Note: the PDK is modified. The flow below ran on IHP SG13G2 with a modified .lib file, in which the cells' delays, pin capacitances and power were randomly rescaled. The results are therefore not those of the original IHP SG13G2. The other PDK files (.lef, .gds, wire RC) are unchanged.

==> config.mk <==
export PLATFORM = ihp-sg13g2
export DESIGN_NAME = memoria_escritura
export DESIGN_NICKNAME = d
export VERILOG_FILES = /design/src/rtl/memoria_escritura.sv
export SDC_FILE = /design/constraint.sdc
export NUM_CORES = 1
export LEC_CHECK = 0
export ABC_AREA = 1
export ABC_CLOCK_PERIOD_IN_PS = 4000
export BUFFER_PORTS_ARGS = -buffer_cell sg13g2_buf_4
export CAP_MARGIN = 20
export CORE_ASPECT_RATIO = 1.75
export CORE_MARGIN = 17
export CORE_UTILIZATION = 55
export DETAILED_ROUTE_END_ITERATION = 16
export LIB_FILES = /design/modified/sg13g2_stdcell_typ_1p20V_25C.lib
export PLACE_DENSITY = 0.74
export SYNTH_ARGS = -nofsm -noshare
export SYNTH_HDL_FRONTEND = slang
export SYNTH_SLANG_ARGS = --single-unit
==> constraint.sdc <==
create_clock -name clk -period 4 [get_ports clk]
set_input_delay 0.4 -clock clk [delete_from_list [all_inputs] [get_ports clk]]
set_output_delay 0.4 -clock clk [all_outputs]
set_load 0.02 [all_outputs]
==> src/rtl/memoria_escritura.sv <==
// memoria_escritura
//   Captures a stream of DATA_W-bit words into a DEPTH-entry memory under a
//   valid/ready handshake, then freezes the image for random-access readback
//   through a one-cycle registered read port.
//
// Ports
//   clk        rising-edge clock
//   rst        synchronous active-high reset (control and valor only)
//   inicio     start-capture pulse; restarts capture at address 0
//   dato_in    write data
//   valido_in  write data valid
//   listo_out  ready: high only while capturing
//   lleno      all DEPTH entries written since the last inicio
//   conteo     words accepted since the last inicio (0..DEPTH)
//   dir_lect   readback address
//   valor      registered readback data (read-before-write)
module memoria_escritura #(
  parameter int DATA_W = 8,
  parameter int DEPTH  = 4,
  parameter int ADDR_W = 2
) (
  input  logic              clk,
  input  logic              rst,
  input  logic              inicio,
  input  logic [DATA_W-1:0] dato_in,
  input  logic              valido_in,
  output logic              listo_out,
  output logic              lleno,
  output logic [ADDR_W:0]   conteo,
  input  logic [ADDR_W-1:0] dir_lect,
  output logic [DATA_W-1:0] valor
);

  typedef enum logic [1:0] {
    REPOSO  = 2'd0,
    CAPTURA = 2'd1,
    LLENO   = 2'd2
  } estado_t;

  estado_t             estado;
  logic [ADDR_W-1:0]   puntero;
  logic [DATA_W-1:0]   mem [DEPTH];
  logic                acepta;

  localparam logic [ADDR_W:0]   CONTEO_MAX = (ADDR_W+1)'(DEPTH);
  localparam logic [ADDR_W-1:0] ULTIMA_DIR = ADDR_W'(DEPTH - 1);

  // Increment that holds at DEPTH; capture stops at the last entry, so the
  // clamp only guards against an impossible wrap.
  function automatic logic [ADDR_W:0] conteo_sat(input logic [ADDR_W:0] c);
    if (c >= CONTEO_MAX) return CONTEO_MAX;
    return c + 1'b1;
  endfunction

  // Ready comes from registered state only, never from valido_in/inicio.
  assign listo_out = (estado == CAPTURA);

  // inicio outranks a coincident word, which is then discarded.
  assign acepta = valido_in & listo_out & ~inicio;

  always_ff @(posedge clk) begin
    if (rst) begin
      estado  <= REPOSO;
      puntero <= '0;
      conteo  <= '0;
      lleno   <= 1'b0;
    end else if (inicio) begin
      estado  <= CAPTURA;
      puntero <= '0;
      conteo  <= '0;
      lleno   <= 1'b0;
    end else if (acepta) begin
      puntero <= puntero + 1'b1;
      conteo  <= conteo_sat(conteo);
      if (puntero == ULTIMA_DIR) begin
        estado <= LLENO;
        lleno  <= 1'b1;
      end
    end
  end

  // Memory is deliberately not reset so the captured image survives rst.
  always_ff @(posedge clk) begin
    if (!rst && acepta) mem[puntero] <= dato_in;
  end

  // Registered readback; nonblocking semantics give read-before-write.
  always_ff @(posedge clk) begin
    if (rst) valor <= '0;
    else     valor <= mem[dir_lect];
  end

endmodule

==> ihp-sg13g2_excerpts/config.mk <==
# Excerpt of ihp-sg13g2/config.mk
# A value set with ?= is a default, which the design's own settings replace.
export DONT_USE_CELLS += \
sg13g2_lgcp_1 \
sg13g2_sighold \
sg13g2_slgcp_1 \
sg13g2_dfrbp_2
export MIN_ROUTING_LAYER    ?= Metal2
export MAX_ROUTING_LAYER    ?= Metal5
==> ihp-sg13g2_excerpts/tech.lef <==
# Excerpt of ihp-sg13g2/lef/sg13g2_tech.lef
LAYER Metal2
  TYPE ROUTING ;
  DIRECTION VERTICAL ;
  PITCH 0.48 ;
  WIDTH 0.20 ;
END Metal2
LAYER Metal3
  TYPE ROUTING ;
  DIRECTION HORIZONTAL ;
  PITCH 0.42 ;
  WIDTH 0.20 ;
END Metal3
LAYER Metal4
  TYPE ROUTING ;
  DIRECTION VERTICAL ;
  PITCH 0.48 ;
  WIDTH 0.20 ;
END Metal4
LAYER Metal5
  TYPE ROUTING ;
  DIRECTION HORIZONTAL ;
  PITCH 0.42 ;
  WIDTH 0.20 ;
END Metal5
# Excerpt of ihp-sg13g2/lef/sg13g2_stdcell.lef
SITE CoreSite
  CLASS CORE ;
  SIZE 0.48 BY 3.78 ;
END CoreSite
==> ihp-sg13g2_excerpts/setRC.tcl <==
# Excerpt of ihp-sg13g2/setRC.tcl
# Resistance in kohm and capacitance in pF, per um of wire. Final timing uses extracted values instead.
set_layer_rc -layer Metal2 -resistance 2.53519E-03 -capacitance 1.69121E-04
set_layer_rc -layer Metal3 -resistance 1.54329E-03 -capacitance 1.82832E-04
set_layer_rc -layer Metal4 -resistance 6.31424E-04 -capacitance 1.66454E-04
set_layer_rc -layer Metal5 -resistance 6.84051E-04 -capacitance 8.57431E-05
set_wire_rc -signal -resistance 2.07259E-03 -capacitance 1.73072E-04
set_wire_rc -clock -resistance 2.48603E-03 -capacitance 1.44812E-04
==> ihp-sg13g2_excerpts/modified/cells.lib <==
/* modified .lib (not the original values) */
/* An excerpt, not the whole library; the values are the modified ones that the flow read. It holds,
   for a selection of cell families, the type with the most total area after synthesis of the first
   run. Some cells of the worst setup path after synthesis of the first run are included. Some of
   that path's arcs have their delay table, with only the index points near the path's slews and
   loads. Of an arc's conditions, only those that set its delay on the path are kept. Further tables
   are examples, with their first few index points only. Other cells, attributes and tables are
   omitted. */
/* /design/modified/sg13g2_stdcell_typ_1p20V_25C.lib (modified) */
library (sg13g2_stdcell_typ_1p20V_25C) {
  delay_model : table_lookup;
  capacitive_load_unit (1,pf);
  leakage_power_unit : "1pW";
  time_unit : "1ns";
  voltage_unit : "1V";
  input_threshold_pct_fall : 50;
  input_threshold_pct_rise : 50;
  nom_voltage : 1.2;
  output_threshold_pct_fall : 50;
  output_threshold_pct_rise : 50;
  slew_lower_threshold_pct_fall : 20;
  slew_lower_threshold_pct_rise : 20;
  slew_upper_threshold_pct_fall : 80;
  slew_upper_threshold_pct_rise : 80;
  power_lut_template (POWER_7x7ds1) {
    variable_1 : input_transition_time;
    variable_2 : total_output_net_capacitance;
  }
  lu_table_template (TIMING_DELAY_7x7ds1) {
    variable_1 : input_net_transition;
    variable_2 : total_output_net_capacitance;
  }
  power_lut_template (passive_POWER_7x1ds1) {
    variable_1 : input_transition_time;
  }
  cell (sg13g2_a21oi_1) {
    area : 9.072;
    cell_leakage_power : 145.386;
    pin (Y) {
      direction : "output";
      function : "!((A1*A2)+B1)";
      max_capacitance : 0.3;
      timing () {
        related_pin : "A1";
        timing_sense : negative_unate;
        timing_type : combinational;
        cell_rise (TIMING_DELAY_7x7ds1) {
          index_1 ("0.0186, 0.0966");
          index_2 ("0.001, 0.0234");
          values ( \
            "0.0797473, 0.303795", \
            "0.123501, 0.358975" \
          );
        }
      }
    }
    pin (A1) {
      direction : "input";
      capacitance : 0.00319476;
      rise_capacitance : 0.00316508;
      fall_capacitance : 0.00322444;
    }
    pin (A2) {
      direction : "input";
      capacitance : 0.00323246;
      rise_capacitance : 0.00328157;
      fall_capacitance : 0.00318335;
    }
    pin (B1) {
      direction : "input";
      capacitance : 0.00305099;
      rise_capacitance : 0.00312573;
      fall_capacitance : 0.00297626;
    }
  }
  cell (sg13g2_and3_1) {
    area : 12.7008;
    cell_leakage_power : 280.124;
    pin (X) {
      direction : "output";
      function : "(A*B*C)";
      max_capacitance : 0.3;
      timing () {
        related_pin : "A";
        timing_sense : positive_unate;
        timing_type : combinational;
        cell_rise (TIMING_DELAY_7x7ds1) {
          index_1 ("0.0186, 0.0966, 0.174");
          index_2 ("0.001, 0.0234, 0.039");
          values ( \
            "0.125861, 0.231711, 0.293259", \
            "0.17038, 0.276945, 0.338897", \
            "0.202789, 0.311503, 0.373485" \
          );
        }
      }
    }
    pin (A) {
      direction : "input";
      capacitance : 0.00190179;
      rise_capacitance : 0.00189645;
      fall_capacitance : 0.00190712;
    }
    pin (B) {
      direction : "input";
      capacitance : 0.00188581;
      rise_capacitance : 0.0019174;
      fall_capacitance : 0.00185422;
    }
    pin (C) {
      direction : "input";
      capacitance : 0.00189186;
      rise_capacitance : 0.00193246;
      fall_capacitance : 0.00185126;
    }
  }
  cell (sg13g2_buf_4) {
    area : 14.5152;
    cell_leakage_power : 560.008;
    pin (X) {
      direction : "output";
      function : "A";
      max_capacitance : 1.2;
    }
    pin (A) {
      direction : "input";
      capacitance : 0.00281363;
      rise_capacitance : 0.00293299;
      fall_capacitance : 0.00269428;
    }
  }
  cell (sg13g2_buf_8) {
    area : 23.5872;
    pin (X) {
      direction : "output";
      function : "A";
      max_capacitance : 2.4;
      timing () {
        related_pin : "A";
        timing_sense : positive_unate;
        timing_type : combinational;
        cell_fall (TIMING_DELAY_7x7ds1) {
          index_1 ("0.0966, 0.174, 0.3294");
          index_2 ("0.001, 0.1872, 0.312");
          values ( \
            "0.152301, 0.253766, 0.308148", \
            "0.189904, 0.294658, 0.349063", \
            "0.244224, 0.356408, 0.410905" \
          );
        }
      }
    }
    pin (A) {
      direction : "input";
      capacitance : 0.00650999;
      rise_capacitance : 0.00661873;
      fall_capacitance : 0.00640127;
    }
  }
  cell (sg13g2_dfrbpq_1) {
    area : 48.9888;
    cell_leakage_power : 607.514;
    pin (Q) {
      direction : "output";
      function : "IQ";
      max_capacitance : 0.3;
      timing () {
        related_pin : "CLK";
        timing_sense : non_unate;
        timing_type : rising_edge;
        cell_rise (TIMING_DELAY_7x7ds1) {
          index_1 ("0.0186, 0.0966, 0.174");
          index_2 ("0.001, 0.0234, 0.039");
          values ( \
            "0.165691, 0.234849, 0.280764", \
            "0.205516, 0.275284, 0.321322", \
            "0.232725, 0.302365, 0.348391" \
          );
        }
      }
    }
    pin (CLK) {
      direction : "input";
      capacitance : 0.00221574;
      rise_capacitance : 0.00237548;
      fall_capacitance : 0.00202938;
      internal_power () {
        rise_power (passive_POWER_7x1ds1) {
          index_1 ("0.0186, 0.0966, 0.174");
          values ( \
            "0.0124829, 0.0120464, 0.0120762" \
          );
        }
      }
    }
    pin (D) {
      direction : "input";
      capacitance : 0.0011357;
      rise_capacitance : 0.00112762;
      fall_capacitance : 0.00114378;
    }
    pin (RESET_B) {
      direction : "input";
      capacitance : 0.00406933;
      rise_capacitance : 0.00407727;
      fall_capacitance : 0.0040627;
    }
    ff (IQ,IQN) {
      clear : "RESET_B'";
      clocked_on : "CLK";
      next_state : "D";
    }
  }
  cell (sg13g2_inv_1) {
    area : 5.4432;
    cell_leakage_power : 151.838;
    pin (Y) {
      direction : "output";
      function : "!(A)";
      max_capacitance : 0.3;
      internal_power () {
        related_pin : "A";
        rise_power (POWER_7x7ds1) {
          index_1 ("0.0186, 0.0966");
          index_2 ("0.001, 0.0234");
          values ( \
            "0.00150319, 0.001933", \
            "0.00150274, 0.00169374" \
          );
        }
      }
    }
    pin (A) {
      direction : "input";
      capacitance : 0.00229396;
      rise_capacitance : 0.00233536;
      fall_capacitance : 0.00225257;
    }
  }
  cell (sg13g2_inv_2) {
    area : 7.2576;
    pin (Y) {
      direction : "output";
      function : "!(A)";
      max_capacitance : 0.6;
      timing () {
        related_pin : "A";
        timing_sense : negative_unate;
        timing_type : combinational;
        cell_rise (TIMING_DELAY_7x7ds1) {
          index_1 ("0.0186, 0.0966");
          index_2 ("0.001, 0.0468, 0.078");
          values ( \
            "0.0218158, 0.102849, 0.15561", \
            "0.0410695, 0.154594, 0.20947" \
          );
        }
      }
    }
    pin (A) {
      direction : "input";
      capacitance : 0.0045399;
      rise_capacitance : 0.00462112;
      fall_capacitance : 0.00445868;
    }
  }
  cell (sg13g2_nand2_1) {
    area : 7.2576;
    cell_leakage_power : 140.555;
    pin (Y) {
      direction : "output";
      function : "!(A*B)";
      max_capacitance : 0.3;
    }
    pin (A) {
      direction : "input";
      capacitance : 0.00230874;
      rise_capacitance : 0.00234211;
      fall_capacitance : 0.00227538;
    }
    pin (B) {
      direction : "input";
      capacitance : 0.0023825;
      rise_capacitance : 0.00247682;
      fall_capacitance : 0.00228816;
    }
  }
  cell (sg13g2_nand2_2) {
    area : 10.8864;
    pin (Y) {
      direction : "output";
      function : "!(A*B)";
      max_capacitance : 0.6;
      timing () {
        related_pin : "A";
        timing_sense : negative_unate;
        timing_type : combinational;
        cell_fall (TIMING_DELAY_7x7ds1) {
          index_1 ("0.0186, 0.0966, 0.174, 0.3294, 0.6408");
          index_2 ("0.001, 0.0468");
          values ( \
            "0.0499662, 0.231277", \
            "0.0875956, 0.305793", \
            "0.108827, 0.370517", \
            "0.137404, 0.472351", \
            "0.178814, 0.624116" \
          );
        }
      }
    }
    pin (A) {
      direction : "input";
      capacitance : 0.0044733;
      rise_capacitance : 0.00454738;
      fall_capacitance : 0.00439922;
    }
    pin (B) {
      direction : "input";
      capacitance : 0.0045705;
      rise_capacitance : 0.00476185;
      fall_capacitance : 0.00437916;
    }
  }
  cell (sg13g2_nor2_1) {
    area : 7.2576;
    cell_leakage_power : 117.751;
    pin (Y) {
      direction : "output";
      function : "!(A+B)";
      max_capacitance : 0.3;
    }
    pin (A) {
      direction : "input";
      capacitance : 0.00279743;
      rise_capacitance : 0.00277121;
      fall_capacitance : 0.00282365;
    }
    pin (B) {
      direction : "input";
      capacitance : 0.00268554;
      rise_capacitance : 0.00275335;
      fall_capacitance : 0.00261771;
    }
  }
  cell (sg13g2_nor2_2) {
    area : 10.8864;
    pin (Y) {
      direction : "output";
      function : "!(A+B)";
      max_capacitance : 0.3;
      timing () {
        related_pin : "B";
        timing_sense : negative_unate;
        timing_type : combinational;
        cell_rise (TIMING_DELAY_7x7ds1) {
          index_1 ("0.0186, 0.0966");
          index_2 ("0.001, 0.0234, 0.039, 0.0648");
          values ( \
            "0.0462807, 0.147983, 0.216013, 0.327444", \
            "0.0768615, 0.198531, 0.268088, 0.3803" \
          );
        }
      }
    }
    pin (A) {
      direction : "input";
      capacitance : 0.00533905;
      rise_capacitance : 0.00529699;
      fall_capacitance : 0.00538112;
    }
    pin (B) {
      direction : "input";
      capacitance : 0.00515597;
      rise_capacitance : 0.00529103;
      fall_capacitance : 0.00502091;
    }
  }
  cell (sg13g2_o21ai_1) {
    area : 9.072;
    cell_leakage_power : 271.01;
    pin (Y) {
      direction : "output";
      function : "!((A1+A2)*B1)";
      max_capacitance : 0.3;
      timing () {
        related_pin : "A2";
        timing_sense : negative_unate;
        timing_type : combinational;
        cell_rise (TIMING_DELAY_7x7ds1) {
          index_1 ("0.0186, 0.0966");
          index_2 ("0.001, 0.0234, 0.039");
          values ( \
            "0.0619928, 0.229346, 0.34316", \
            "0.0931712, 0.267112, 0.381299" \
          );
        }
      }
      timing () {
        related_pin : "B1";
        timing_sense : negative_unate;
        timing_type : combinational;
        when : "(!A1 * A2)";
        cell_fall (TIMING_DELAY_7x7ds1) {
          index_1 ("0.0186, 0.0966");
          index_2 ("0.001, 0.0234");
          values ( \
            "0.0323645, 0.132946", \
            "0.0543978, 0.174799" \
          );
        }
      }
      internal_power () {
        related_pin : "B1";
        rise_power (POWER_7x7ds1) {
          index_1 ("0.0186, 0.0966");
          index_2 ("0.001, 0.0234, 0.039");
          values ( \
            "0.00212315, 0.002767, 0.00275744", \
            "0.00193088, 0.00247109, 0.00251995" \
          );
        }
      }
    }
    pin (A1) {
      direction : "input";
      capacitance : 0.00380985;
      rise_capacitance : 0.00391452;
      fall_capacitance : 0.00370518;
    }
    pin (A2) {
      direction : "input";
      capacitance : 0.00377488;
      rise_capacitance : 0.00398612;
      fall_capacitance : 0.00356364;
    }
    pin (B1) {
      direction : "input";
      capacitance : 0.00362688;
      rise_capacitance : 0.00372857;
      fall_capacitance : 0.00352519;
    }
  }
  cell (sg13g2_tiehi) {
    area : 7.2576;
    cell_leakage_power : 126.584;
    pin (L_HI) {
      direction : "output";
      function : "1";
    }
  }
}
Results with the modified .lib:
## Yosys cells after proc, flatten, opt, wreduce, memory -nomap -nowiden

Memories as Yosys holds them, arrays and structs flattened. A register that Yosys moved wholly into a read port is not among the register bits.
Index checks and enable logic that the tools add are counted.

- Bits in registers: 7
- Bits in writable memories: 32
- Output and inout port bits: 13
- Memories kept: 1

- Add/sub/neg operators: 2
- Order comparisons: 1
- Eq/ne operators: 2
- Muxes and demuxes: 11
- Bitwise logic cells: 3
- Reduce and logical (&&, ||, !) cells: 7

Memories:

| memory | words | width | read ports | clocked after memory_dff | wr ports | RTL line | text |
|---|---|---|---|---|---|---|---|
| mem | 4 | 8 | 1 | 1 | 1 | 42 | `logic [DATA_W-1:0] mem [DEPTH];` |

Operators with widths:

| cell | number |
|---|---|
| 2-to-1 mux 1 bit | 9 |
| 2-to-1 mux 3 bit | 2 |
| AND reduction 2 bit | 2 |
| nonzero test 2 bit | 2 |
| adder 3 x 1 -> 3 bit (second input constant) | 1 |
| >= comparator 3 bit (second input constant) | 1 |
| adder 2 x 1 -> 2 bit (second input constant) | 1 |
| bitwise AND 1 bit | 2 |
| equality test 2 x 1 -> 1 bit (second input constant) | 1 |
| equality test 2 bit (second input constant) | 1 |
| OR reduction 2 bit | 1 |
| logical AND 1 bit | 1 |
| zero test 1 bit | 1 |
| inverter 1 bit | 1 |

## Depth between registers and ports, before layout

Gate-level depths: netlist of the first run.

- Depth in word-level cells: 7
- Depth in mapped cells: 7
- Gate-level depth less buffers: 6

## Worst setup path after synthesis of the first run

OpenSTA, ideal clock, no wires.

- Kind: in2reg
- Start point: in inicio
- End point: mem mem[3][0]
- Arrival time: 1380 ps
- Setup slack: 2488 ps
- Cell stages on the path: 7
- Buffers on the path: 1
- Cells stage by stage: inv_2 nand2_2 nor2_2 nand2_2 buf_8 o21ai_1 o21ai_1

- Word-level cells in the longest chain between the ends: 5

Ends and longest elaborated chain:

| item | RTL line | text |
|---|---|---|
| start: declaration | 24 | `input logic inicio,` |
| inverter 1 bit | 59 | `assign acepta = valido_in & listo_out & ~inicio;` |
| bitwise AND 1 bit | 59 |  |
| logical AND 1 bit | 84 | `if (!rst && acepta) mem[puntero] <= dato_in;` |
| 2-to-1 mux 1 bit | 84 |  |
| 2-to-1 mux 1 bit (implied by the code) | 84 |  |
| end: declaration | 42 |  |

Every way passes these cells.

## Final worst setup path of the first run

- Start point: reg estado[1]
- End point: mem mem[2][6]

- Word-level cells in the longest chain between the ends: 6

Ends and longest elaborated chain:

| item | RTL line | text |
|---|---|---|
| start: declaration | 40 | `estado_t estado;` |
| start signal: assignment | 63 | `estado <= REPOSO;` |
| start signal: assignment | 68 | `estado <= CAPTURA;` |
| start signal: assignment | 76 | `estado <= LLENO;` |
| equality test 2 x 1 -> 1 bit | 56 | `assign listo_out = (estado == CAPTURA);` |
| bitwise AND 1 bit (2 in series) | 59 |  |
| logical AND 1 bit | 84 |  |
| 2-to-1 mux 1 bit | 84 |  |
| 2-to-1 mux 1 bit (implied by the code) | 84 |  |

Every way passes these cells.

## Cells and area after synthesis of the first run, for the excerpt's cell types

Cells by type:

| library cell | number | total area (um^2) |
|---|---|---|
| dfrbpq_1 | 47 | 2302.5 |
| o21ai_1 | 74 | 671.3 |
| inv_1 | 34 | 185.1 |
| nor2_1 | 25 | 181.4 |
| a21oi_1 | 11 | 99.8 |
| nand2_1 | 12 | 87.1 |
| nand2_2 | 7 | 76.2 |
| buf_4 | 3 | 43.5 |
| buf_8 | 1 | 23.6 |
| inv_2 | 3 | 21.8 |
| and3_1 | 1 | 12.7 |
| nor2_2 | 1 | 10.9 |
| tiehi | 1 | 7.3 |
| other types (7) | 22 | 199.6 |
| all cells | 242 | 3922.7 |

## Slew, load and delay along the worst setup path after synthesis of the first run

OpenSTA, ideal clock, no wires.

- Kind: in2reg
- Input arrival: 0.4000 ns

Arcs:

| library cell | timing arc | transitions | input transition (ns) | fanout | load capacitance (pF) | cell delay (ns) |
|---|---|---|---|---|---|---|
| inv_2 | A -> Y | fall -> rise | 0.0000 | 2 | 0.0067 | 0.0263 |
| nand2_2 | A -> Y | rise -> fall | 0.0216 | 3 | 0.0126 | 0.0976 |
| nor2_2 | B -> Y | fall -> rise | 0.0892 | 8 | 0.0270 | 0.2097 |
| nand2_2 | A -> Y | rise -> fall | 0.1984 | 7 | 0.0278 | 0.2731 |
| buf_8 | A -> X | fall -> fall | 0.2167 | 10 | 0.0356 | 0.2247 |
| o21ai_1 | A2 -> Y | fall -> rise | 0.0559 | 1 | 0.0037 | 0.0977 |
| o21ai_1 | B1 -> Y | rise -> fall | 0.0832 | 1 | 0.0011 | 0.0514 |

- Arrival time: 1.3804 ns
- Required time: 3.8681 ns
- Setup slack: 2.4877 ns

Results with the modified .lib:
==> results by group, run 1 <==
CTS
  – CTS max path bufs: 2
  – Hold-fix buffers, CTS: 0
  – H-Tree Depth: 3
  – CTS Buf Count: 9
  – Post-CTS setup buffer count: 0
  – Clock sink count: 47
  – Clock-pin slew on the worst setup and hold paths: 0.06 ns
  – Post-CTS resize count: 0
  – CTS Root Cell: buf_4
  – CTS tree: done
  – Skew-Pair Late Insertion Delay: 0.35 ns

Synthesis
  – Register area share after synthesis: 58.70%
  – Post-synth top area share: 58.70%
  – Synth area leader: dfrbpq_1
  – Ys Warns: 1
  – Cell area after synthesis: 0.003923 sq mm
  – Cell variety after synth: 20
  – Syn avg cell area: 16.21 sq um
  – Mapped Cells: 242
  – Synth area leaders: dfrbpq_1 (59%), o21ai_1 (17%), inv_1 (4.7%)
  – Synthesis-stage register bit count: 47

Floorplanning
  – Well Taps: 0
  – Die Y: 145.7 microns
  – Initial Utilization: 56.48%
  – Core Footprint: 0.006946 sq mm
  – Die width: 97.84 microns
  – # rows: 29
  – I/O pin count: 27
  – Die area: 0.01426 sq mm

GRT
  – Via count of the first global-routing pass: 1790
  – Total GRT Usage: 7.113%
  – Largest net degree at the start of global routing: 9
  – Initial antenna violation count: 0
  – First-pass GRT wire length: 10.79 mm
  – Grt total ovfl: 0

STA
  – Final hold violation count: 0
  – Fmax: 567.1 MHz
  – Post-Route Skew: 0.007823 ns
  – Setup TNS: 0 ns
  – Worst slew pin tran: 0.6514 ns
  – Final min period: 1.763 ns
  – RSZ-0062 raised after global routing: false
  – Pins Over Slew Limit: 0
  – Max-Slew Margin vs Limit: 74.02%
  – Max-fanout violation count: 0
  – Hold Worst Slack: 0.3216 ns
  – Period Utilization, post-route: 44.08%
  – Final setup fails: 0

Layout
  – Fraction of layout cells with a size suffix above 1: 14.68%
  – # diodes: 0
  – Layout area overhead: 21.14%
  – FILL cells: 374
  – Nets@finish: 342
  – Most frequent cells in the layout: o21ai_1 (74), dfrbpq_1 (47), tiehi (47)
  – Most common cell after layout, fill and taps aside: o21ai_1
  – Post-Layout Inst Area: 0.004752 sq mm

Placement
  – RePlAce Congestion: 0.4628
  – Dpl hpwl: 5.157 mm
  – I/O Buffers: 26
  – Area after DPL: 0.004616 sq mm

Detailed routing
  – Vias post-DR: 1722
  – Vias/cell: 5.266
  – DRC Markers: 0
  – Routed len/inst: 20.12 microns
  – DRT iter0 DRCs: 94
  – Post-route ant nets: 0
  – Drt first pass iters: 4
  – Drt total wl: 6.579 mm

Setup path
  – Buf+Inv Stages, Crit Path: 1
  – CP Class: flip-flop to flip-flop
  – Critical Path AT: 1.95 ns
  – CP Launch Type: flip-flop
  – Cells along the critical path: inv_4 -> nand2_2 -> nor2_2 -> nand3_1 -> o21ai_1
  – Max FO, Critical Path: 8
  – Crit end category: flip-flop
  – Required time worst endpoint: 4.19 ns
  – CP max-delay cell: nand3_1
  – Critical path's top delay family: simple AND/OR/NAND/NOR gates
  – Crit-path max cell delay: 0.70 ns

Power and ir drop
  – Max VDD drop: 0.001770 V
  – Cell Pwr Density: 206.6 mW/mm^2
  – Lkg Pwr: 301.3 nW

Outcome
  – Status: finished clean

Flow run
  – MaxCap Viol Count: 0

Min path
  – HP Class: flip-flop to flip-flop
cell families (layout without fill, tap and decap cells):
| family | count (synthesis) | count (layout) | share of synthesized area [%] |
|---|---|---|---|
| buffers and inverters | 48 | 87 | 8.418 |
| AO/OA/AOI/OAI | 85 | 85 | 19.66 |
| flip-flops | 47 | 47 | 58.70 |
| AND/OR/NAND/NOR | 61 | 61 | 13.04 |
| other | 1 | 47 | 0.1850 |
worst register-to-register path, stage delays in order (launching register included):
cell and delay (ns):
dfrbpq_1 0.23, inv_4 0.04, nand2_2 0.14, nor2_2 0.28, nand3_1 0.70, o21ai_1 0.22
worst paths after layout:
path                            cells past startpoint         to  slack [ns]      start
worst max-delay path                                5  mem[2][6]        2.24  estado[1]
worst max register to register                      5  mem[2][6]        2.24  estado[1]
worst min-delay path                                2  mem[3][0]        0.32  mem[3][0]
worst min register to register                      2  mem[3][0]        0.32  mem[3][0]
area by class of cell:
class / count / area (sq um) / area share [%]
Inverter: 38 / 217.7 / 4.582
Multi-Input combinational cell: 146 / 1283 / 27.00
Clock buffer: 9 / 130.6 / 2.749
Tie cell: 47 / 341.1 / 7.178
Sequential cell: 47 / 2302 / 48.45
Timing Repair Buffer: 39 / 471.7 / 9.927
Clock inverter: 1 / 5.443 / 0.1145
per-layer routing:
metal   global-route usage (%)  routed length, microns  vias up
Metal3                   9.987                    2583       39
Metal5                       0                       0        -
Metal2                   19.22                    3697      731
Metal1                       -                       -      952
Metal4                  0.2688                     299        0
cell usage after synthesis (all sizes together):
master	number
nand2	19
and3	1
a21oi	11
dfrbpq	47
nor2b	3
buf	10
o21ai	74
nand3	1
nor3	11
tiehi	1
nor2	26
inv	38
where the power goes:
group	internal, W	switching, W	total, W
Combinational	0.0000270	0.0000372	0.0000642
Clock	0.0000703	0.0000816	0.000152
Sequential	0.000757	0.00000889	0.000765
registers in the layout (all words and copies together), names as in the netlist:
name     flops
puntero      2
estado       2
valor        8
conteo       3
mem         32
metrics by stage:
step / cells / worst slack [ns] / utilization, % / power [W]
6_report: 327 / 2.237 / 68.42 / 0.0009818
2_1_floorplan: 288 / 2.488 / - / 0.0008187
3_5_place_dp: 317 / 2.003 / 66.46 / 0.0008429
4_1_cts: 327 / 2.233 / 68.42 / 0.0009876
3_3_place_gp: 317 / 2.048 / 66.46 / 0.0008407
5_1_grt: 327 / 2.045 / 68.42 / 0.001014
No activity file was read; power rests on OpenSTA's default activity.
==> run 2: changes to the inputs <==
--- a/config.mk
+++ b/config.mk
@@ -6,15 +6,15 @@
 export NUM_CORES = 1
 export LEC_CHECK = 0
 export ABC_AREA = 1
-export ABC_CLOCK_PERIOD_IN_PS = 4000
+export ABC_CLOCK_PERIOD_IN_PS = 1590
 export BUFFER_PORTS_ARGS = -buffer_cell sg13g2_buf_4
 export CAP_MARGIN = 20
 export CORE_ASPECT_RATIO = 1.75
 export CORE_MARGIN = 17
-export CORE_UTILIZATION = 55
+export CORE_UTILIZATION = 51
 export DETAILED_ROUTE_END_ITERATION = 16
 export LIB_FILES = /design/modified/sg13g2_stdcell_typ_1p20V_25C.lib
-export PLACE_DENSITY = 0.74
+export PLACE_DENSITY = 0.72
 export SYNTH_ARGS = -nofsm -noshare
 export SYNTH_HDL_FRONTEND = slang
 export SYNTH_SLANG_ARGS = --single-unit
==> constraint.sdc (replaced) <==
create_clock -name clk -period 1.59 [get_ports clk]
set_input_delay 0.159 -clock clk [delete_from_list [all_inputs] [get_ports clk]]
set_output_delay 0.159 -clock clk [all_outputs]
set_load 0.02 [all_outputs]
Results with the modified .lib:
==> results by group, run 2 (same netlist as run 1, synthesis figures left out) <==
Layout
  – Regs by FF count: mem x32, valor x8, conteo x3
  – Number of flip-flops in the largest register: 32 (unchanged)
  – Most frequent cells in the layout: o21ai_1 (74), dfrbpq_1 (47), tiehi (47)
  – Nets@finish: 348 (+1.8%)
  – Top reg by flops: mem
  – # diodes: 0 (unchanged)
  – Most common cell after layout, fill and taps aside: o21ai_1
  – Fraction of layout cells with a size suffix above 1: 15.62% (+0.94 points)
  – Layout area overhead: 22.43%

Floorplanning
  – Die area: 0.01505 sq mm (+5.5%)
  – Well Taps: 0 (unchanged)
  – Die Y: 150.0 microns (+3.0%)
  – Die width: 100.3 microns (+2.5%)
  – Core Footprint: 0.007457 sq mm (+7.4%)
  – Initial Utilization: 52.60% (-3.9 points)
  – I/O pin count: 27 (unchanged)
  – # rows: 30 (+3.4%)

Setup path
  – Critical Path AT: 1.62 ns (-0.33 ns)
  – Required time worst endpoint: 1.80 ns (-2.39 ns)
  – CP Launch Type: flip-flop
  – CP Class: flip-flop to flip-flop
  – Reg-to-reg startpoint: puntero[0]
  – Crit path launch: puntero[0]
  – Max FO, Critical Path: 8 (unchanged)
  – Crit end category: flip-flop

Detailed routing
  – Metal3 WL: 2.522 mm (-2.4%)
  – Vias post-DR: 1730 (+0.46%)
  – DRT iter0 DRCs: 93 (-1.1%)
  – Post-route ant nets: 0 (unchanged)
  – Routed Metal4 length: 98 microns (-67%)
  – Drt total wl: 6.557 mm (-0.33%)
  – Metal2 Routed Length: 3.935 mm (+6.4%)
  – Routed len/inst: 19.69 microns (-2.1%)
  – DRC Markers: 0 (unchanged)
  – Max layer used: Metal4
  – Vias/cell: 5.195 (-1.3%)
  – Drt first pass iters: 4 (unchanged)

STA
  – Setup TNS: 0 ns (unchanged)
  – Max-fanout violation count: 0 (unchanged)
  – Period Utilization, post-route: 88.78% (+45 points)
  – Hold Worst Slack: 0.09647 ns (-0.2251 ns)
  – Post-Route Skew: 0.005793 ns (-0.002030 ns)
  – Final hold violation count: 0 (unchanged)
  – Fmax: 708.4 MHz (+25%)
  – Max-Slew Margin vs Limit: 86.48% (+12 points)
  – Final setup fails: 0 (unchanged)
  – RSZ-0062 raised after global routing: false
  – Pins Over Slew Limit: 0 (unchanged)
  – Final min period: 1.412 ns (-0.3517 ns)
  – Worst slew pin tran: 0.3390 ns (-0.3124 ns)
  – Final setup margin: 0.1784 ns (-2.058 ns)

CTS
  – CTS Root Cell: buf_4
  – CTS max path bufs: 2 (unchanged)
  – Skew-Pair Late Insertion Delay: 0.36 ns (about the same)
  – H-Tree Depth: 3 (unchanged)
  – CTS tree: done
  – Post-CTS setup buffer count: 0 (unchanged)
  – CTS Buf Count: 9 (unchanged)
  – Clock sink count: 47 (unchanged)
  – Clock-pin slew on the worst setup and hold paths: 0.07 ns (about the same)

Power and ir drop
  – Cell Pwr Density: 515.6 mW/mm^2 (+150%)
  – Total design power: 0.002476 W (+150%)
  – Lkg Pwr: 368.3 nW (+22%)
  – Max VDD drop: 0.004334 V (+140%)

Min path
  – Worst hold start: dato_in[2]
  – HP Class: input port to flip-flop

Placement
  – Dpl hpwl: 5.201 mm (+0.84%)
  – I/O Buffers: 26 (unchanged)
  – RePlAce Congestion: 0.4730 (+2.2%)
  – Dpl ws: 0.1519 ns (-1.851 ns)

GRT
  – Total GRT Usage: 6.760% (-0.35 points)
  – First-pass GRT wire length: 10.63 mm (-1.5%)
  – Grt total ovfl: 0 (unchanged)
  – Via count of the first global-routing pass: 1748 (-2.3%)
  – Initial antenna violation count: 0 (unchanged)
  – Largest net degree at the start of global routing: 9 (unchanged)

Flow run
  – MaxCap Viol Count: 0 (unchanged)

Outcome
  – Status: finished clean
[run 2: cell types whose count changed in the layout (fill, tap and decap cells not counted), sizes merged]
cell / previous run / this run
buf: 48 / 54
[run 2: final cells by class]
| cell class | count | area [sq um] |
|---|---|---|
| clock inverters | 1 | 5.443 |
| flip-flops and latches | 47 | 2302 |
| fillers | 410 | 2654 |
| inverters | 38 | 217.7 |
| multi-input cells | 146 | 1283 |
| tie cells | 47 | 341.1 |
| repair buffers | 45 | 522.5 |
| clock buffers | 9 | 130.6 |
[run 2: timing repair]
action	in CTS	in global routing
gates resized for setup	0	2
hold buffers	0	0
endpoints found under the setup margin	0	2
[run 2: metrics by stage]
| stage | std cells | cell area [sq um] | util [%] |
|---|---|---|---|
| after global routing | 333 | 4803 | 64.40 |
| after floorplan | 288 | 4257 | - |
| final | 333 | 4803 | 64.40 |
| after CTS | 333 | 4799 | 64.36 |
| after detailed placement | 323 | 4663 | 62.53 |
| after global placement | 323 | 4663 | 62.53 |
[run 2: worst paths after layout]
check | end | slack (ns) | depth (start not counted)
min | mem[1][2] | 0.1 | 3
max | mem[3][0] | 0.18 | 4
max reg2reg | mem[3][0] | 0.18 | 4
min reg2reg | mem[3][4] | 0.32 | 2
[run 2: critical path: stages, from the launching register on]
cell and delay, ns:
dfrbpq_1 0.24, nand2_1 0.19, nor3_2 0.26, nand2_2 0.40
o21ai_1 0.17
[run 2: layer usage]
metal | vias up | track usage, %
Metal1 | 967 | -
Metal4 | 0 | 0
Metal3 | 18 | 8.944
Metal5 | - | 0
Metal2 | 745 | 19.21
[run 2: where the power goes]
part,total (W),internal (W),switching [W]
clock,0.000386,0.000177,0.000209
combinational,0.000164,0.0000689,0.0000949
sequential,0.00193,0.00190,0.0000230
total,0.00248,0.00215,0.000327
